File: src/rtl/pixel_writer_if.sv
// pixel_writer_if
//   Pixel stream handshake between a pixel source (line drawer) and the
//   pixel_writer sink.
//   x, y       : pixel column / row (11 bits each)
//   color      : pixel value
//   pix_valid  : source presents a pixel
//   pix_ready  : sink accepts the pixel this cycle
interface pixel_writer_if;
  logic [10:0] x;
  logic [10:0] y;
  logic        color;
  logic        pix_valid;
  logic        pix_ready;

  modport master (
    output x, y, color, pix_valid,
    input  pix_ready
  );

  modport slave (
    input  x, y, color, pix_valid,
    output pix_ready
  );
endinterface

File: src/rtl/pixel_writer.sv
// pixel_writer
//   Buffers (x, y, color) pixels in a small FIFO and turns each in-range
//   pixel into one framebuffer write (addr = y*H_RES + x). Out-of-range
//   pixels are accepted and counted, never written. A clear request drains
//   the FIFO and then sweeps every framebuffer address with data 0.
//
//   state           | meaning
//   RUN             | normal operation, one FIFO pop per cycle
//   DRAIN_FOR_CLEAR | clear requested, input blocked, finishing queued pixels
//   CLEAR           | sweeping all addresses with 0, then pulse clear_done
//
// Ports
//   clk, reset  : clock, synchronous active-high reset
//   pix         : pixel stream (slave side)
//   clear       : request full-screen clear
//   fb_we/fb_addr/fb_data : registered framebuffer write port
//   busy        : any work queued, in flight, or clear outstanding
//   clear_done  : one-cycle pulse after the last sweep write
//   drop_count  : saturating count of discarded out-of-range pixels
module pixel_writer #(
  parameter int H_RES      = 640,
  parameter int V_RES      = 480,
  parameter int FIFO_DEPTH = 4,
  parameter int ADDR_W     = 19
) (
  input  logic              clk,
  input  logic              reset,
  pixel_writer_if.slave     pix,
  input  logic              clear,
  output logic              fb_we,
  output logic [ADDR_W-1:0] fb_addr,
  output logic              fb_data,
  output logic              busy,
  output logic              clear_done,
  output logic [15:0]       drop_count
);

  localparam int PTR_W = (FIFO_DEPTH > 1) ? $clog2(FIFO_DEPTH) : 1;
  localparam logic [PTR_W:0]    FULL_CNT  = (PTR_W+1)'(FIFO_DEPTH);
  localparam logic [10:0]       X_LIM     = 11'(H_RES);
  localparam logic [10:0]       Y_LIM     = 11'(V_RES);
  localparam logic [ADDR_W-1:0] H_RES_A   = ADDR_W'(H_RES);
  // One bit wider than the address so the terminal value H_RES*V_RES fits.
  localparam logic [ADDR_W:0]   SWEEP_END = (ADDR_W+1)'(H_RES * V_RES);

  typedef enum logic [1:0] {RUN, DRAIN_FOR_CLEAR, CLEAR} state_t;

  state_t              state_q, state_d;
  logic                clr_pend_q, clr_pend_d;
  logic [ADDR_W:0]     sweep_q, sweep_d;
  logic [ADDR_W-1:0]   mem_addr_q [FIFO_DEPTH];
  logic                mem_color_q [FIFO_DEPTH];
  logic [PTR_W-1:0]    wr_ptr_q, rd_ptr_q;
  logic [PTR_W:0]      cnt_q, cnt_d;
  logic                fb_we_d, fb_data_d, clear_done_d;
  logic [ADDR_W-1:0]   fb_addr_d;
  logic [15:0]         drop_d;
  logic                fifo_empty, fifo_full, in_range, xfer, push, pop;
  logic [ADDR_W-1:0]   push_addr;

  assign fifo_empty    = (cnt_q == '0);
  assign fifo_full     = (cnt_q == FULL_CNT);
  assign pix.pix_ready = !reset && !fifo_full && !clr_pend_q && (state_q != CLEAR);
  assign in_range      = (pix.x < X_LIM) && (pix.y < Y_LIM);
  assign xfer          = pix.pix_valid && pix.pix_ready;
  assign push          = xfer && in_range;
  // Address is formed at push time so the FIFO stores only what the write needs.
  assign push_addr     = ADDR_W'(pix.y) * H_RES_A + ADDR_W'(pix.x);
  assign busy          = !fifo_empty || fb_we || (state_q != RUN) || clr_pend_q;

  always_comb begin
    state_d      = state_q;
    clr_pend_d   = clr_pend_q;
    sweep_d      = sweep_q;
    fb_we_d      = 1'b0;
    fb_addr_d    = fb_addr;
    fb_data_d    = fb_data;
    clear_done_d = 1'b0;
    pop          = 1'b0;
    drop_d       = drop_count;
    cnt_d        = cnt_q;

    if (xfer && !in_range && (drop_count != 16'hFFFF))
      drop_d = drop_count + 16'd1;

    unique case (state_q)
      RUN, DRAIN_FOR_CLEAR: begin
        if (!fifo_empty) begin
          pop       = 1'b1;
          fb_we_d   = 1'b1;
          fb_addr_d = mem_addr_q[rd_ptr_q];
          fb_data_d = mem_color_q[rd_ptr_q];
        end
        if (state_q == RUN) begin
          if (clear) begin
            clr_pend_d = 1'b1;
            state_d    = DRAIN_FOR_CLEAR;
          end
        end else if (fifo_empty && !fb_we) begin
          state_d = CLEAR;
          sweep_d = '0;
        end
      end
      CLEAR: begin
        if (sweep_q == SWEEP_END) begin
          clear_done_d = 1'b1;
          clr_pend_d   = 1'b0;
          state_d      = RUN;
        end else begin
          fb_we_d   = 1'b1;
          fb_addr_d = sweep_q[ADDR_W-1:0];
          fb_data_d = 1'b0;
          sweep_d   = sweep_q + (ADDR_W+1)'(1);
        end
      end
      default: state_d = RUN;
    endcase

    unique case ({push, pop})
      2'b10:   cnt_d = cnt_q + (PTR_W+1)'(1);
      2'b01:   cnt_d = cnt_q - (PTR_W+1)'(1);
      default: cnt_d = cnt_q;
    endcase
  end

  always_ff @(posedge clk) begin
    if (reset) begin
      state_q    <= RUN;
      clr_pend_q <= 1'b0;
      sweep_q    <= '0;
      wr_ptr_q   <= '0;
      rd_ptr_q   <= '0;
      cnt_q      <= '0;
      fb_we      <= 1'b0;
      fb_addr    <= '0;
      fb_data    <= 1'b0;
      clear_done <= 1'b0;
      drop_count <= '0;
    end else begin
      state_q    <= state_d;
      clr_pend_q <= clr_pend_d;
      sweep_q    <= sweep_d;
      cnt_q      <= cnt_d;
      fb_we      <= fb_we_d;
      fb_addr    <= fb_addr_d;
      fb_data    <= fb_data_d;
      clear_done <= clear_done_d;
      drop_count <= drop_d;
      if (push) wr_ptr_q <= wr_ptr_q + PTR_W'(1);
      if (pop)  rd_ptr_q <= rd_ptr_q + PTR_W'(1);
    end
  end

  // Storage needs no reset: pointers and occupancy define what is valid.
  always_ff @(posedge clk) begin
    if (push) begin
      mem_addr_q[wr_ptr_q]  <= push_addr;
      mem_color_q[wr_ptr_q] <= pix.color;
    end
  end

endmodule

File: src/flat_wrapper.sv
// flat-port wrapper written by rule: the top's interface ports become plain ports
module pixel_writer_flat 
#(
  parameter int H_RES      = 640,
  parameter int V_RES      = 480,
  parameter int FIFO_DEPTH = 4,
  parameter int ADDR_W     = 19
)
  (clk, reset, clear, fb_we, fb_addr, fb_data, busy, clear_done, drop_count, pix_x, pix_y, pix_color, pix_pix_valid, pix_pix_ready);
  pixel_writer_if pix_i ();
  input  logic clk;
  input  logic reset;
  input  logic clear;
  output logic fb_we;
  output logic [ADDR_W-1:0] fb_addr;
  output logic fb_data;
  output logic busy;
  output logic clear_done;
  output logic [15:0] drop_count;
  input wire logic [$bits(pix_i.x)-1:0] pix_x;
  input wire logic [$bits(pix_i.y)-1:0] pix_y;
  input wire logic [$bits(pix_i.color)-1:0] pix_color;
  input wire logic [$bits(pix_i.pix_valid)-1:0] pix_pix_valid;
  output wire logic [$bits(pix_i.pix_ready)-1:0] pix_pix_ready;
  assign pix_i.x = pix_x;
  assign pix_i.y = pix_y;
  assign pix_i.color = pix_color;
  assign pix_i.pix_valid = pix_pix_valid;
  assign pix_pix_ready = pix_i.pix_ready;
  pixel_writer #(.H_RES(H_RES), .V_RES(V_RES), .FIFO_DEPTH(FIFO_DEPTH), .ADDR_W(ADDR_W)) u_core (.clk(clk), .reset(reset), .pix(pix_i), .clear(clear), .fb_we(fb_we), .fb_addr(fb_addr), .fb_data(fb_data), .busy(busy), .clear_done(clear_done), .drop_count(drop_count));
endmodule
File: config.mk
export PLATFORM = ihp-sg13g2
export DESIGN_NAME = pixel_writer_flat
export DESIGN_NICKNAME = d
export VERILOG_FILES = /design/src/rtl/pixel_writer_if.sv /design/src/rtl/pixel_writer.sv /design/src/flat_wrapper.sv
export SDC_FILE = /design/constraint.sdc
export NUM_CORES = 1
export LEC_CHECK = 0
export BUFFER_PORTS_ARGS = -buffer_cell sg13g2_buf_2
export CAP_MARGIN = 20
export CORE_ASPECT_RATIO = 0.75
export CORE_MARGIN = 20
export CORE_UTILIZATION = 44
export DETAILED_ROUTE_END_ITERATION = 10
export GPL_TIMING_DRIVEN = 1
export PLACE_DENSITY = 0.7
export SLEW_MARGIN = 10
export SYNTH_ARGS = -nofsm -noshare
export SYNTH_HDL_FRONTEND = slang
export SYNTH_SLANG_ARGS = --single-unit
File: constraint.sdc
create_clock -name clk -period 1.7 [get_ports clk]
set_input_delay 0.255 -clock clk [delete_from_list [all_inputs] [get_ports clk]]
set_output_delay 0.255 -clock clk [all_outputs]
set_load 0.05 [all_outputs]
* Word-level counts from Yosys, hierarchy flattened
Memories as Yosys holds them, arrays and structs flattened. A register that Yosys moved wholly into a read port is not among the register bits.
Index checks and enable logic that the tools add are counted.
** Word-level totals
- Register bits :: 68
- Memory bits (writable) :: 80
- Word-level logic and storage cells :: 101
- Memories :: 2
** Cells by class
- Add/subtract/negate cells :: 7
- Multiply operators :: 1
- Magnitude comparators :: 2
- Equality and inequality tests :: 17
- Mux-type cells :: 31
- Bitwise logic cells :: 1
- Reduce and logical (&&, ||, !) cells :: 29
** Memories
- u_core.mem_addr_q :: depth 4, bits a word 19, rd ports 1, clocked after Yosys merged registers in 1, wr ports 1, RTL line pixel_writer.sv:51 : logic [ADDR_W-1:0] mem_addr_q [FIFO_DEPTH];
- u_core.mem_color_q :: depth 4, bits a word 1, rd ports 1, clocked after Yosys merged registers in 1, wr ports 1, RTL line pixel_writer.sv:52 : logic mem_color_q [FIFO_DEPTH];
** Operators by type and width (count)
- 2-to-1 mux 20 bit :: 3
- one-hot mux 20 bit (2 select lines) :: 1
- 2-to-1 mux 19 bit :: 2
- one-hot mux 19 bit (2 select lines) :: 1
- adder 20 x 1 -> 20 bit (second input constant) :: 1
- equality test 20 x 19 -> 1 bit (second input constant) :: 1
- adder 19 x 11 -> 19 bit :: 1
- adder 16 x 1 -> 16 bit (second input constant) :: 1
- 2-to-1 mux 2 bit :: 8
- inequality test 16 bit (second input constant) :: 1
- multiplier 11 x 3 -> 12 bit (second input constant) :: 1
- < comparator 11 x 10 -> 1 bit (second input constant) :: 1
- < comparator 11 x 9 -> 1 bit (second input constant) :: 1
- 2-to-1 mux 1 bit :: 11
- inequality test 2 bit (second input constant) :: 5
- logical AND 1 bit :: 9
- AND reduction 4 bit :: 2
- zero test 1 bit :: 6
- inequality test 2 x 1 -> 1 bit (second input constant) :: 3
- one-hot mux 1 bit (2 select lines) :: 3
- one-hot mux 3 bit (2 select lines) :: 1
- AND reduction 3 bit :: 2
- nonzero test 2 bit :: 3
- adder 2 x 1 -> 2 bit (second input constant) :: 2
- 13 further kinds :: 18

* Longest topological paths before layout
Gate-level depths: netlist of the first run.
- Word-level depth :: 9
- Mapped depth :: 14
- Gate-level depth less buffers :: 9

* Least setup slack after synthesis of the first run
Ideal clock, no wire load.
- Path type :: reg2reg
- Start point :: reg u_core.cnt_q[0]
- End point :: reg u_core.drop_count[9]
- Arrival time :: 1.883 ns
- Slack :: -0.305 ns
- Stages on the path, launching flop included :: 11
- Period minus slack after synthesis :: 2.005 ns
- Cells stage by stage :: dfrbpq_1 buf_2 nor2_1 a221oi_1 nand3_1 nor2_1 and2_1 buf_1 nand4_1 xor2_1 nor2_1
** On the way
- Word-level cells in the longest chain between the ends :: 8
** Ends and longest elaborated chain
- start: declaration :: RTL line pixel_writer.sv:54 : logic [PTR_W:0] cnt_q, cnt_d;
- start signal: assignment :: RTL line pixel_writer.sv:143 : cnt_q <= cnt_d;
- equality test 3 bit :: RTL line pixel_writer.sv:62 : assign fifo_full = (cnt_q == FULL_CNT);
- zero test 1 bit :: RTL line pixel_writer.sv:63 : assign pix.pix_ready = !reset && !fifo_full && !clr_pend_q && (state_q != CLEAR);
- logical AND 1 bit (3 in a row) :: RTL line pixel_writer.sv:63
- net pix_pix_ready :: RTL line flat_wrapper.sv:24 : output wire logic [$bits(pix_i.pix_ready)-1:0] pix_pix_ready;
- logical AND 1 bit :: RTL line pixel_writer.sv:65 : assign xfer = pix.pix_valid && pix.pix_ready;
- logical AND 1 bit (2 in a row) :: RTL line pixel_writer.sv:83 : if (xfer && !in_range && (drop_count != 16'hFFFF))
- end signal: assignment :: RTL line pixel_writer.sv:148 : drop_count <= drop_d;
- end: declaration :: RTL line pixel_writer.sv:35 : output logic [15:0] drop_count
The timed path passes the listed nets, and every way through them passes these cells.
A chain may end at the register's enable or synchronous reset.

* Final worst setup path of the first run
- Start point :: reg u_core.cnt_q[0]
- End point :: reg u_core.sweep_q[9]
** On the way
- Word-level cells in the longest chain between the ends :: 4
** Ends and longest elaborated chain
- zero test 3 bit :: RTL line pixel_writer.sv:61 : assign fifo_empty = (cnt_q == '0);
- logical AND 1 bit :: RTL line pixel_writer.sv:99 : end else if (fifo_empty && !fb_we) begin
- inequality test 2 x 1 -> 1 bit (no source line)
- AND reduction 4 bit (no source line)
- end signal: assignment :: RTL line pixel_writer.sv:142 : sweep_q <= sweep_d;
- end: declaration :: RTL line pixel_writer.sv:50 : logic [ADDR_W:0] sweep_q, sweep_d;
No other way between the ends.

==> run summary, run 1 <==
Hold Path Class: in -> reg
Gr usage total: 7.365%
Metal4 wire len: 245 um
Largest net degree at the start of global routing: 17
Share of layout cells above drive strength 1: 14.97%
Later-pin clock latency in the skew report: 370 ps
Max-fanout violation count: 1
VDD IR max: 0.008508 V
Tap cell count: 0
Mean number of vias per cell: 5.488
Die area: 50,310 um^2
Nets@finish: 1,208
DRT Metal2 WL: 14,990 um
Num CTS Buffers: 49
Metal3 routed WL: 12,300 um
Outcome: complete, but fails checks
Post-synthesis cell count: 820
CTS tree: built
Clock transition at path regs: 30 ps
Leak pwr: 981.0 nW
Initial antenna violation count: 0
Final WL: 27,540 um
Worst r2r src: u_core.cnt_q[0]
CP endpoint kind: flip-flop
Final ANT Viol Nets: 0
Die Ht: 199.3 um
Initial Util: 45.28%
Final Max Tran Viols: 0
R2R depth: 9
Detailed placement HPWL: 21,190 um
Crit path max-delay family: simple AND/OR/NAND/NOR gates
Hold Startpoint: clear
Crit path kind: reg -> reg
CTS sink count: 150
Reg2reg end: u_core.sweep_q[9]
Clk buf depth: 3
Post-layout util: 57.68%
Worst Skew: 7.980 ps
Worst path cell trace: nor3_2 > nor2b_2 > nand3b_1 > a21oi_2 > nor2b_1 > buf_2 > and4_1 > xnor2_1 > nor2_1
Via count: 6,525
Gr ovfl total: 0
Post-synth cell types: 37
Synthesis-stage register bit count: 150
Final hold vios: 0
Worst Path Arrival: 1830 ps
Max-slew headroom: 87.41%
RSZ-0062 raised after global routing: false
Register area share after synthesis: 49.36%
Startpoint Class: flip-flop
Dpl cells: 1,127
Final worst-path setup slack: 113.0 ps
Core region area: 32,880 um^2
Initial DRC Count: 309
Crit share post-route: 93.35%
Vias in the first global route: 6,924
Pre-CTS setup slack: -217.1 ps
Placer Congestion: 0.4909
Die W: 252.4 um
Standard-cell rows: 41
Top sig layer: Metal5
Hold Path Sink: u_core.state_q[0]
Failing checks: max-fanout violations
Worst stage delay on the critical path: 240 ps
WL/cell: 23.16 um
First-pass GRT wire length: 44,230 um
Total power: 0.01149 W
Buffers & Inverters on Critical Path: 1
Final setup violation count: 0
Worst EP required: 1950 ps
Yosys warns: 1
# IOs: 67
CTS root buffer: buf_8
Achievable frequency: 630.1 MHz
Max Cap Viol: 0
Worst R2R Setup Slack: 110 ps
Hold depth: 3
Residual DRC count: 0
Area growth, synth to finish: 27.37%
Final Critical Period: 1587 ps
Crit-path max FO: 7
Slowest-stage cell, CP: dfrbpq_1
Input/output buffers: 66
PwrDens: 605.7 nW/um^2
Mean Syn Cell Area: 18.16 um^2
Netlist Area Pre-Place: 14,890 um^2
Worst-margin pin slew: 315.8 ps
Antenna diode count: 0
Layout Cells excl Fill: 1,189
H-tree Lvls: 5
Top_reg_cell synth: dfrbpq_1
WHS: 94.52 ps
First-pass DRT Iterations: 4
## worst register-to-register path, stage by stage (launching register included)
cell	delay, ps
dfrbpq_1	240
nor3_2	150
nor2b_2	160
nand3b_1	140
a21oi_2	150
nor2b_1	180
buf_2	150
and4_1	180
xnor2_1	90
nor2_1	40
## through the flow
step / TNS, ps / instance area (um^2)
after floorplan: -14020 / 16120
after global placement: -4648 / 17330
after detailed placement: -6183 / 17330
after CTS: 0 / 18910
after global routing: 0 / 18960
final: 0 / 18960
## worst max path at each step
stage          cells past startpoint                from                       end
2_1_floorplan                      9     u_core.cnt_q[0]   u_core.mem_addr_q[0][9]
3_3_place_gp                      12            pix_y[1]  u_core.mem_addr_q[1][17]
3_5_place_dp                      12            pix_y[1]  u_core.mem_addr_q[2][12]
4_1_cts                           10  u_core.sweep_q[11]        u_core.sweep_q[19]
5_1_grt                            8     u_core.cnt_q[0]        u_core.sweep_q[14]
6_report                           9     u_core.cnt_q[0]         u_core.sweep_q[9]
## synthesized netlist by cell type, types with 15 or more instances
master,count,area [um^2]
nand2_1,80,580.6
xnor2_1,39,566.1
xor2_1,24,348.4
nor2_1,106,769.3
mux4_1,20,762.0
a21oi_1,55,499.0
buf_1,49,355.6
dfrbpq_1,150,7348
nand3_1,26,235.9
nor2b_1,15,136.1
mux2_1,72,1306
o21ai_1,33,299.4
inv_1,15,81.65
## layout by cell type (no fill, tap or decap), drive strengths merged
cell	n
a221oi	12
a21o	7
nor4	9
mux2	72
nand3	26
o21ai	33
buf	280
and2	11
nand2	81
xor2	24
a22oi	12
nor3	16
nand4	10
and3	4
or2	5
nand2b	8
xnor2	39
or3	5
dfrbpq	150
and4	5
nor2	107
mux4	20
tiehi	150
a21oi	57
nor2b	15
inv	26
nand3b	5
## state kept, by name, summed over array words and instances (netlist names), named ones only
| signal | count |
|---|---|
| u_core.mem_addr_q | 76 |
| u_core.sweep_q | 20 |
| u_core.fb_addr | 19 |
| u_core.drop_count | 16 |
| u_core.mem_color_q | 4 |
| u_core.cnt_q | 3 |
| u_core.rd_ptr_q | 2 |
| u_core.state_q | 2 |
| u_core.wr_ptr_q | 2 |
| u_core.clear_done | 1 |
| u_core.clr_pend_q | 1 |
| u_core.fb_data | 1 |
| u_core.fb_we | 1 |
## timing repair
action,4_1_cts,5_1_grt
pin swaps,1,2
hold buffers,0,0
gates resized for setup,0,8
setup endpoints to repair,11,34
gates cloned,0,0
setup buffers,2,1
## where the power goes
group,internal [W],switching (W),total [W]
registers,0.00523,0.000147,0.00538
clock network,0.00280,0.00124,0.00404
logic,0.000949,0.00112,0.00207
## logic make-up after synthesis
logic type | Yosys count | share of synthesized area (%)
buf+inv | 86 | 4.972
other cells | 1 | 0.04875
compound gates | 121 | 8.199
simple gates | 307 | 17.39
mux | 92 | 13.89
xor+xnor | 63 | 6.142
flops | 150 | 49.36
## area by class of cell
cell class,instances,area [um^2]
clock buffer,49,1504
clock inverter,10,54.43
fill,1752,13920
inverter,16,88.91
multi-input combinational,583,6862
sequential,150,7348
tie,150,1089
timing repair buffer,231,2018
## per-layer routing
layer	GRT usage, %	vias to the layer above
Metal1	-	3557
Metal4	0.04420	2
Metal5	0	-
Metal3	11.97	65
Metal2	18.20	2901
Note: power is estimated with default switching activity, not from simulation.
==> run 2: changes to the inputs <==
--- a/config.mk
+++ b/config.mk
@@ -12,7 +12,7 @@
 export CORE_UTILIZATION = 44
 export DETAILED_ROUTE_END_ITERATION = 10
 export GPL_TIMING_DRIVEN = 1
-export PLACE_DENSITY = 0.7
+export PLACE_DENSITY = 0.65
 export SLEW_MARGIN = 10
 export SYNTH_ARGS = -nofsm -noshare
 export SYNTH_HDL_FRONTEND = slang
==> run summary, run 2 (synthesis results as in run 1) <==
Most Frequent Cell on Critical Path: buf_2
Max Cap Viol: 0
Final WL: 27,240 um
Largest Register: u_core.mem_addr_q
Residual DRC count: 0
Die W: 252.4 um
Worst-margin pin slew: 353.3 ps
Worst EP required: 1940 ps
Nets@finish: 1,215
Setup crit start: u_core.sweep_q[19]
Antenna diode count: 0
Setup tns final: 0 ps
Layout Cells excl Fill: 1,196
Initial Util: 45.28%
Max FFs per register: 76
Post-layout util: 58.11%
Placer Congestion: 0.5047
Pre-CTS setup slack: -155.1 ps
Via count: 6,431
Achievable frequency: 636.6 MHz
CTS root buffer: buf_8
Initial antenna violation count: 0
Gr ovfl total: 0
Leak pwr: 971.9 nW
Final worst-path setup slack: 129.2 ps
Initial DRC Count: 204
Later-pin clock latency in the skew report: 360 ps
Vias in the first global route: 6,886
Grt Metal3 use: 12.26%
Worst Path Arrival: 1810 ps
Worst path cell trace: nor4_1 > nand4_1 > buf_2 > o21ai_1 > buf_2 > nor2b_1 > buf_8 > buf_2 > a21oi_1 > a21oi_1 > nor2_1
Core region area: 32,880 um^2
CTS tree: built
Worst Skew: 6.233 ps
CTS sink count: 150
Final Max Tran Viols: 0
Max-slew headroom: 85.91%
Final hold vios: 0
CP endpoint kind: flip-flop
Standard-cell rows: 41
Slowest-stage cell, CP: dfrbpq_1
Final ANT Viol Nets: 0
Crit share post-route: 92.40%
Outcome: complete, but fails checks
Max-fanout violation count: 1
Hold Startpoint: clear
Worst stage delay on the critical path: 190 ps
Crit-path max FO: 8
First-pass DRT Iterations: 4
Hold Path Class: in -> reg
Regs by FF count: u_core.mem_addr_q (76), u_core.sweep_q (20), u_core.fb_addr (19)
Area growth, synth to finish: 28.32%
Mean number of vias per cell: 5.377
Clk buf depth: 3
WL/cell: 22.78 um
Total power: 0.01154 W
PwrDens: 604.2 nW/um^2
Gr usage total: 7.285%
Routing usage on Metal4: 0%
Metal2 Use GR: 17.49%
H-tree Lvls: 5
Startpoint Class: flip-flop
Num CTS Buffers: 49
Commonest non-fill, non-tap cells in the layout: dfrbpq_1 (150), tiehi (150), buf_1 (129), nor2_1 (103), buf_2 (92)
Crit path kind: reg -> reg
Input/output buffers: 66
Largest net degree at the start of global routing: 17
Dpl cells: 1,131
VDD IR max: 0.02078 V
Tap cell count: 0
Top Usage Layer GRT: Metal2
Final setup violation count: 0
Die area: 50,310 um^2
Detailed placement HPWL: 20,760 um
Share of layout cells above drive strength 1: 14.80%
First-pass GRT wire length: 44,040 um
Failing checks: max-fanout violations
# IOs: 67
Final Critical Period: 1571 ps
Worst r2r src: u_core.sweep_q[19]
Die Ht: 199.3 um
Clock transition at path regs: 30 ps
==> run 2: timing repair <==
action / in CTS / in global routing
pin swaps: 1 / 4
setup endpoints to repair: 18 / 32
hold endpoints to repair: 0 / 0
setup buffers: 1 / 5
resized for setup: 0 / 4
hold buffers: 0 / 0
==> run 2: worst max-delay path, delay by kind of cell (launching register included) <==
kind	cells	cell delay, ps
buffers and inverters	4	510
AO/OA/AOI/OAI	3	240
AND/OR/NAND/NOR	4	510
flip-flops	1	190
==> run 2: final timing paths <==
check,slack (ps),depth (start not counted),to
setup / recovery,130,11,u_core.fb_addr[15]
hold / removal,100,3,u_core.clr_pend_q
setup reg to reg,130,11,u_core.fb_addr[15]
hold reg to reg,290,2,u_core.mem_addr_q[2][7]
==> run 2: through the flow <==
step           hold WS (ps)  instance area (um^2)
2_1_floorplan         262.3                 16120
3_3_place_gp          275.5                 17470
3_5_place_dp          279.1                 17470
4_1_cts               85.24                 19040
5_1_grt               80.14                 19110
6_report              101.0                 19110
==> run 2: layout make-up <==
cell class | instances | area (um^2)
Timing Repair Buffer | 238 | 2174
Sequential cell | 150 | 7348
Clock buffer | 49 | 1504
Multi-Input combinational cell | 583 | 6848
Clock inverter | 10 | 54.43
Inverter | 16 | 88.91
Tie cell | 150 | 1089
Fill cell | 1764 | 13770
==> run 2: per-layer routing <==
layer	vias up	part of all wire, %	wire [um]
Metal1	3558	-	-
Metal4	0	0.58	159
Metal5	-	0	0
Metal2	2832	53	14450
Metal3	41	46	12630
==> run 2: where the power goes <==
part	internal [W]	switching, W
logic	0.00101	0.00113
clock network	0.00280	0.00123
registers	0.00523	0.000142
==> run 3: changes to the inputs <==
--- a/config.mk
+++ b/config.mk
@@ -5,6 +5,7 @@
 export SDC_FILE = /design/constraint.sdc
 export NUM_CORES = 1
 export LEC_CHECK = 0
+export ABC_AREA = 1
 export BUFFER_PORTS_ARGS = -buffer_cell sg13g2_buf_2
 export CAP_MARGIN = 20
 export CORE_ASPECT_RATIO = 0.75
@@ -12,7 +13,8 @@
 export CORE_UTILIZATION = 44
 export DETAILED_ROUTE_END_ITERATION = 10
 export GPL_TIMING_DRIVEN = 1
-export PLACE_DENSITY = 0.65
+export PLACE_DENSITY = 0.66
+export REMOVE_ABC_BUFFERS = 1
 export SLEW_MARGIN = 10
 export SYNTH_ARGS = -nofsm -noshare
 export SYNTH_HDL_FRONTEND = slang
==> run summary, run 3 <==
Outcome: complete, but fails checks
Failing checks: max-fanout violations
Commonest non-fill, non-tap cells in the layout: tiehi (150), dfrbpq_1 (149), o21ai_1 (130), nor2_1 (123), a21oi_1 (113)
Die W: 244.7 um
Die Ht: 193.6 um
Worst EP required: 1950 ps
Die area: 47,370 um^2
Via count: 6,780
Total power: 0.01196 W
Synth area leaders: dfrbpq_1 (53%), o21ai_1 (8.5%), a21oi_1 (7.4%)
CTS root buffer: buf_8
Clk buf depth: 3
Main combinational cell family by area after synthesis: simple AND/OR/NAND/NOR gates
Max FFs per register: 76
Antenna diode count: 0
Slowest-stage cell, CP: dfrbpq_1
Detailed placement HPWL: 20,920 um
Final Critical Period: 1681 ps
Buffers & Inverters on Critical Path: 3
Later-pin clock latency in the skew report: 370 ps
Most common cell in the netlist: dfrbpq_1
Nets@finish: 1,315
WHS: 57.74 ps
Fillers: 1,643
Initial antenna violation count: 0
H-tree Lvls: 5
Metal3 routed WL: 12,750 um
Crit path max-delay family: simple AND/OR/NAND/NOR gates
Max-slew headroom: 89.99%
Core region area: 30,140 um^2
CTS tree: built
First-pass DRT Iterations: 5
Final ANT Viol Nets: 0
CTS sink count: 150
Worst path cell trace: nand2_2 > inv_2 > nand2_2 > nor2_2 > nand2_2 > nor4_2 > nand2_2 > nor4_2 > nand3_1 > inv_1 > nand3_1 > nor2_1 > inv_1 > o21ai_1 > and3_1
Xor/xnor share of the synthesized area: 3.463%
Max-fanout violation count: 1
Achievable frequency: 595.0 MHz
Vias in the first global route: 7,094
Final Max Tran Viols: 0
Clock transition at path regs: 30 ps
Leading area contributor after synthesis: dfrbpq_1
Gr usage total: 7.658%
Largest Register: u_core.mem_addr_q
RSZ-0062 raised after global routing: true
Register area share after synthesis: 53.12%
Post-synth top cells: dfrbpq_1 (150), o21ai_1 (130), nor2_1 (126)
Gr ovfl total: 0
Area growth, synth to finish: 31.15%
Register Area: 7350 um^2
First-pass GRT wire length: 42,520 um
Top cell type's share of synthesized area: 53.12%
Complex-gate fraction of the synthesized area: 16.36%
Mean Syn Cell Area: 15.04 um^2
Final hold vios: 0
Input/output buffers: 66
Share of layout cells above drive strength 1: 14.58%
Worst stage delay on the critical path: 190 ps
WL/cell: 20.59 um
Leak pwr: 853.2 nW
Crit-path max FO: 2
Max Cap Viol: 0
Post-synthesis cell count: 920
Crit share post-route: 98.86%
DRT Metal2 WL: 13,510 um
Simple-Gate Fraction of Synth Area: 20.80%
Initial Util: 45.89%
Metal4 wire len: 426 um
VDD IR max: 0.01777 V
Tap cell count: 0
Synthesis-stage register bit count: 150
Worst Skew: 7.443 ps
Regs by FF count: u_core.mem_addr_q (76), u_core.sweep_q (20), u_core.fb_addr (19)
Most Frequent Cell on Critical Path: nand2_2
Top_reg_cell synth: dfrbpq_1
Placer Congestion: 0.4808
CP endpoint kind: flip-flop
Final WL: 26,690 um
Initial DRC Count: 234
Post-synthesis mux area share: 0%
Final setup violation count: 0
Crit path kind: reg -> reg
Hold Path Class: in -> reg
Residual DRC count: 0
Footprint of the multi-input gates: 5670 um^2
Startpoint Class: flip-flop
Largest net degree at the start of global routing: 17
Worst-margin pin slew: 251.0 ps
PwrDens: 659.3 nW/um^2
Standard-cell rows: 39
Num CTS Buffers: 49
Worst Path Arrival: 1930 ps
Most common cell after layout, fill and taps aside: tiehi
# IOs: 67
Mean number of vias per cell: 5.231
Post-synth cell types: 31
Netlist Area Pre-Place: 13,830 um^2
Yosys warns: 1
==> run 3: what timing repair did <==
| item | CTS | global route |
|---|---|---|
| hold buffers | 0 | 0 |
| pin swaps | 0 | 13 |
| setup buffers | 0 | 4 |
| endpoints found under the setup margin | 3 | 22 |
| gates resized for setup | 1 | 15 |
==> run 3: stage by stage <==
step | instance area (um^2) | util, % | instances | setup TNS, ps | setup slack (ps)
2_1_floorplan | 14580 | - | 1028 | -36340 | -637.3
3_3_place_gp | 16490 | 54.72 | 1233 | -180.8 | -34.22
3_5_place_dp | 16490 | 54.72 | 1233 | -445.1 | -62.38
4_1_cts | 18060 | 59.93 | 1292 | 0 | 51.71
5_1_grt | 18140 | 60.18 | 1296 | -211.1 | -104.3
6_report | 18140 | 60.18 | 1296 | 0 | 19.31
==> run 3: report_power, final <==
group	switching, W	internal [W]
combinational	0.00160	0.000830
sequential	0.000161	0.00537
clock	0.00120	0.00280
==> run 3: layer usage <==
metal,vias to the layer above,global-route usage (%),part of all wire (%)
Metal5,-,0,0.0037
Metal4,2,0,1.6
Metal3,106,13.87,48
Metal2,2929,17.04,51
Metal1,3743,-,-
==> run 3: cell type report <==
cell class	instances	area share (%)
Inverter	94	2.900
Tie cell	150	6.001
Multi-Input combinational cell	634	31.25
Clock buffer	49	8.291
Sequential cell	150	40.51
Timing Repair Buffer	209	10.74
Clock inverter	10	0.3000
==> run 3: final timing paths <==
kind	from	end	slack (ps)	depth (start not counted)
worst max-delay path	u_core.sweep_q[0]	u_core.sweep_q[18]	20	15
worst min-delay path	pix_x[6]	u_core.mem_addr_q[2][6]	60	3
worst max register to register	u_core.sweep_q[0]	u_core.sweep_q[18]	20	15
worst min register to register	u_core.mem_addr_q[0][1]	u_core.mem_addr_q[0][1]	290	2
==> run 3: tightest hold or removal path: cells and delay by family <==
family,cells,cell delay (ps)
simple gates,1,40
compound gates,1,40
buf+inv,1,60
==> run 3: logic make-up after synthesis <==
logic type             count (synthesis)
AND/OR/NAND/NOR                      354
AO/OA/AOI/OAI                        247
flip-flops                           150
buffers and inverters                135
XOR/XNOR                              33
other                                  1
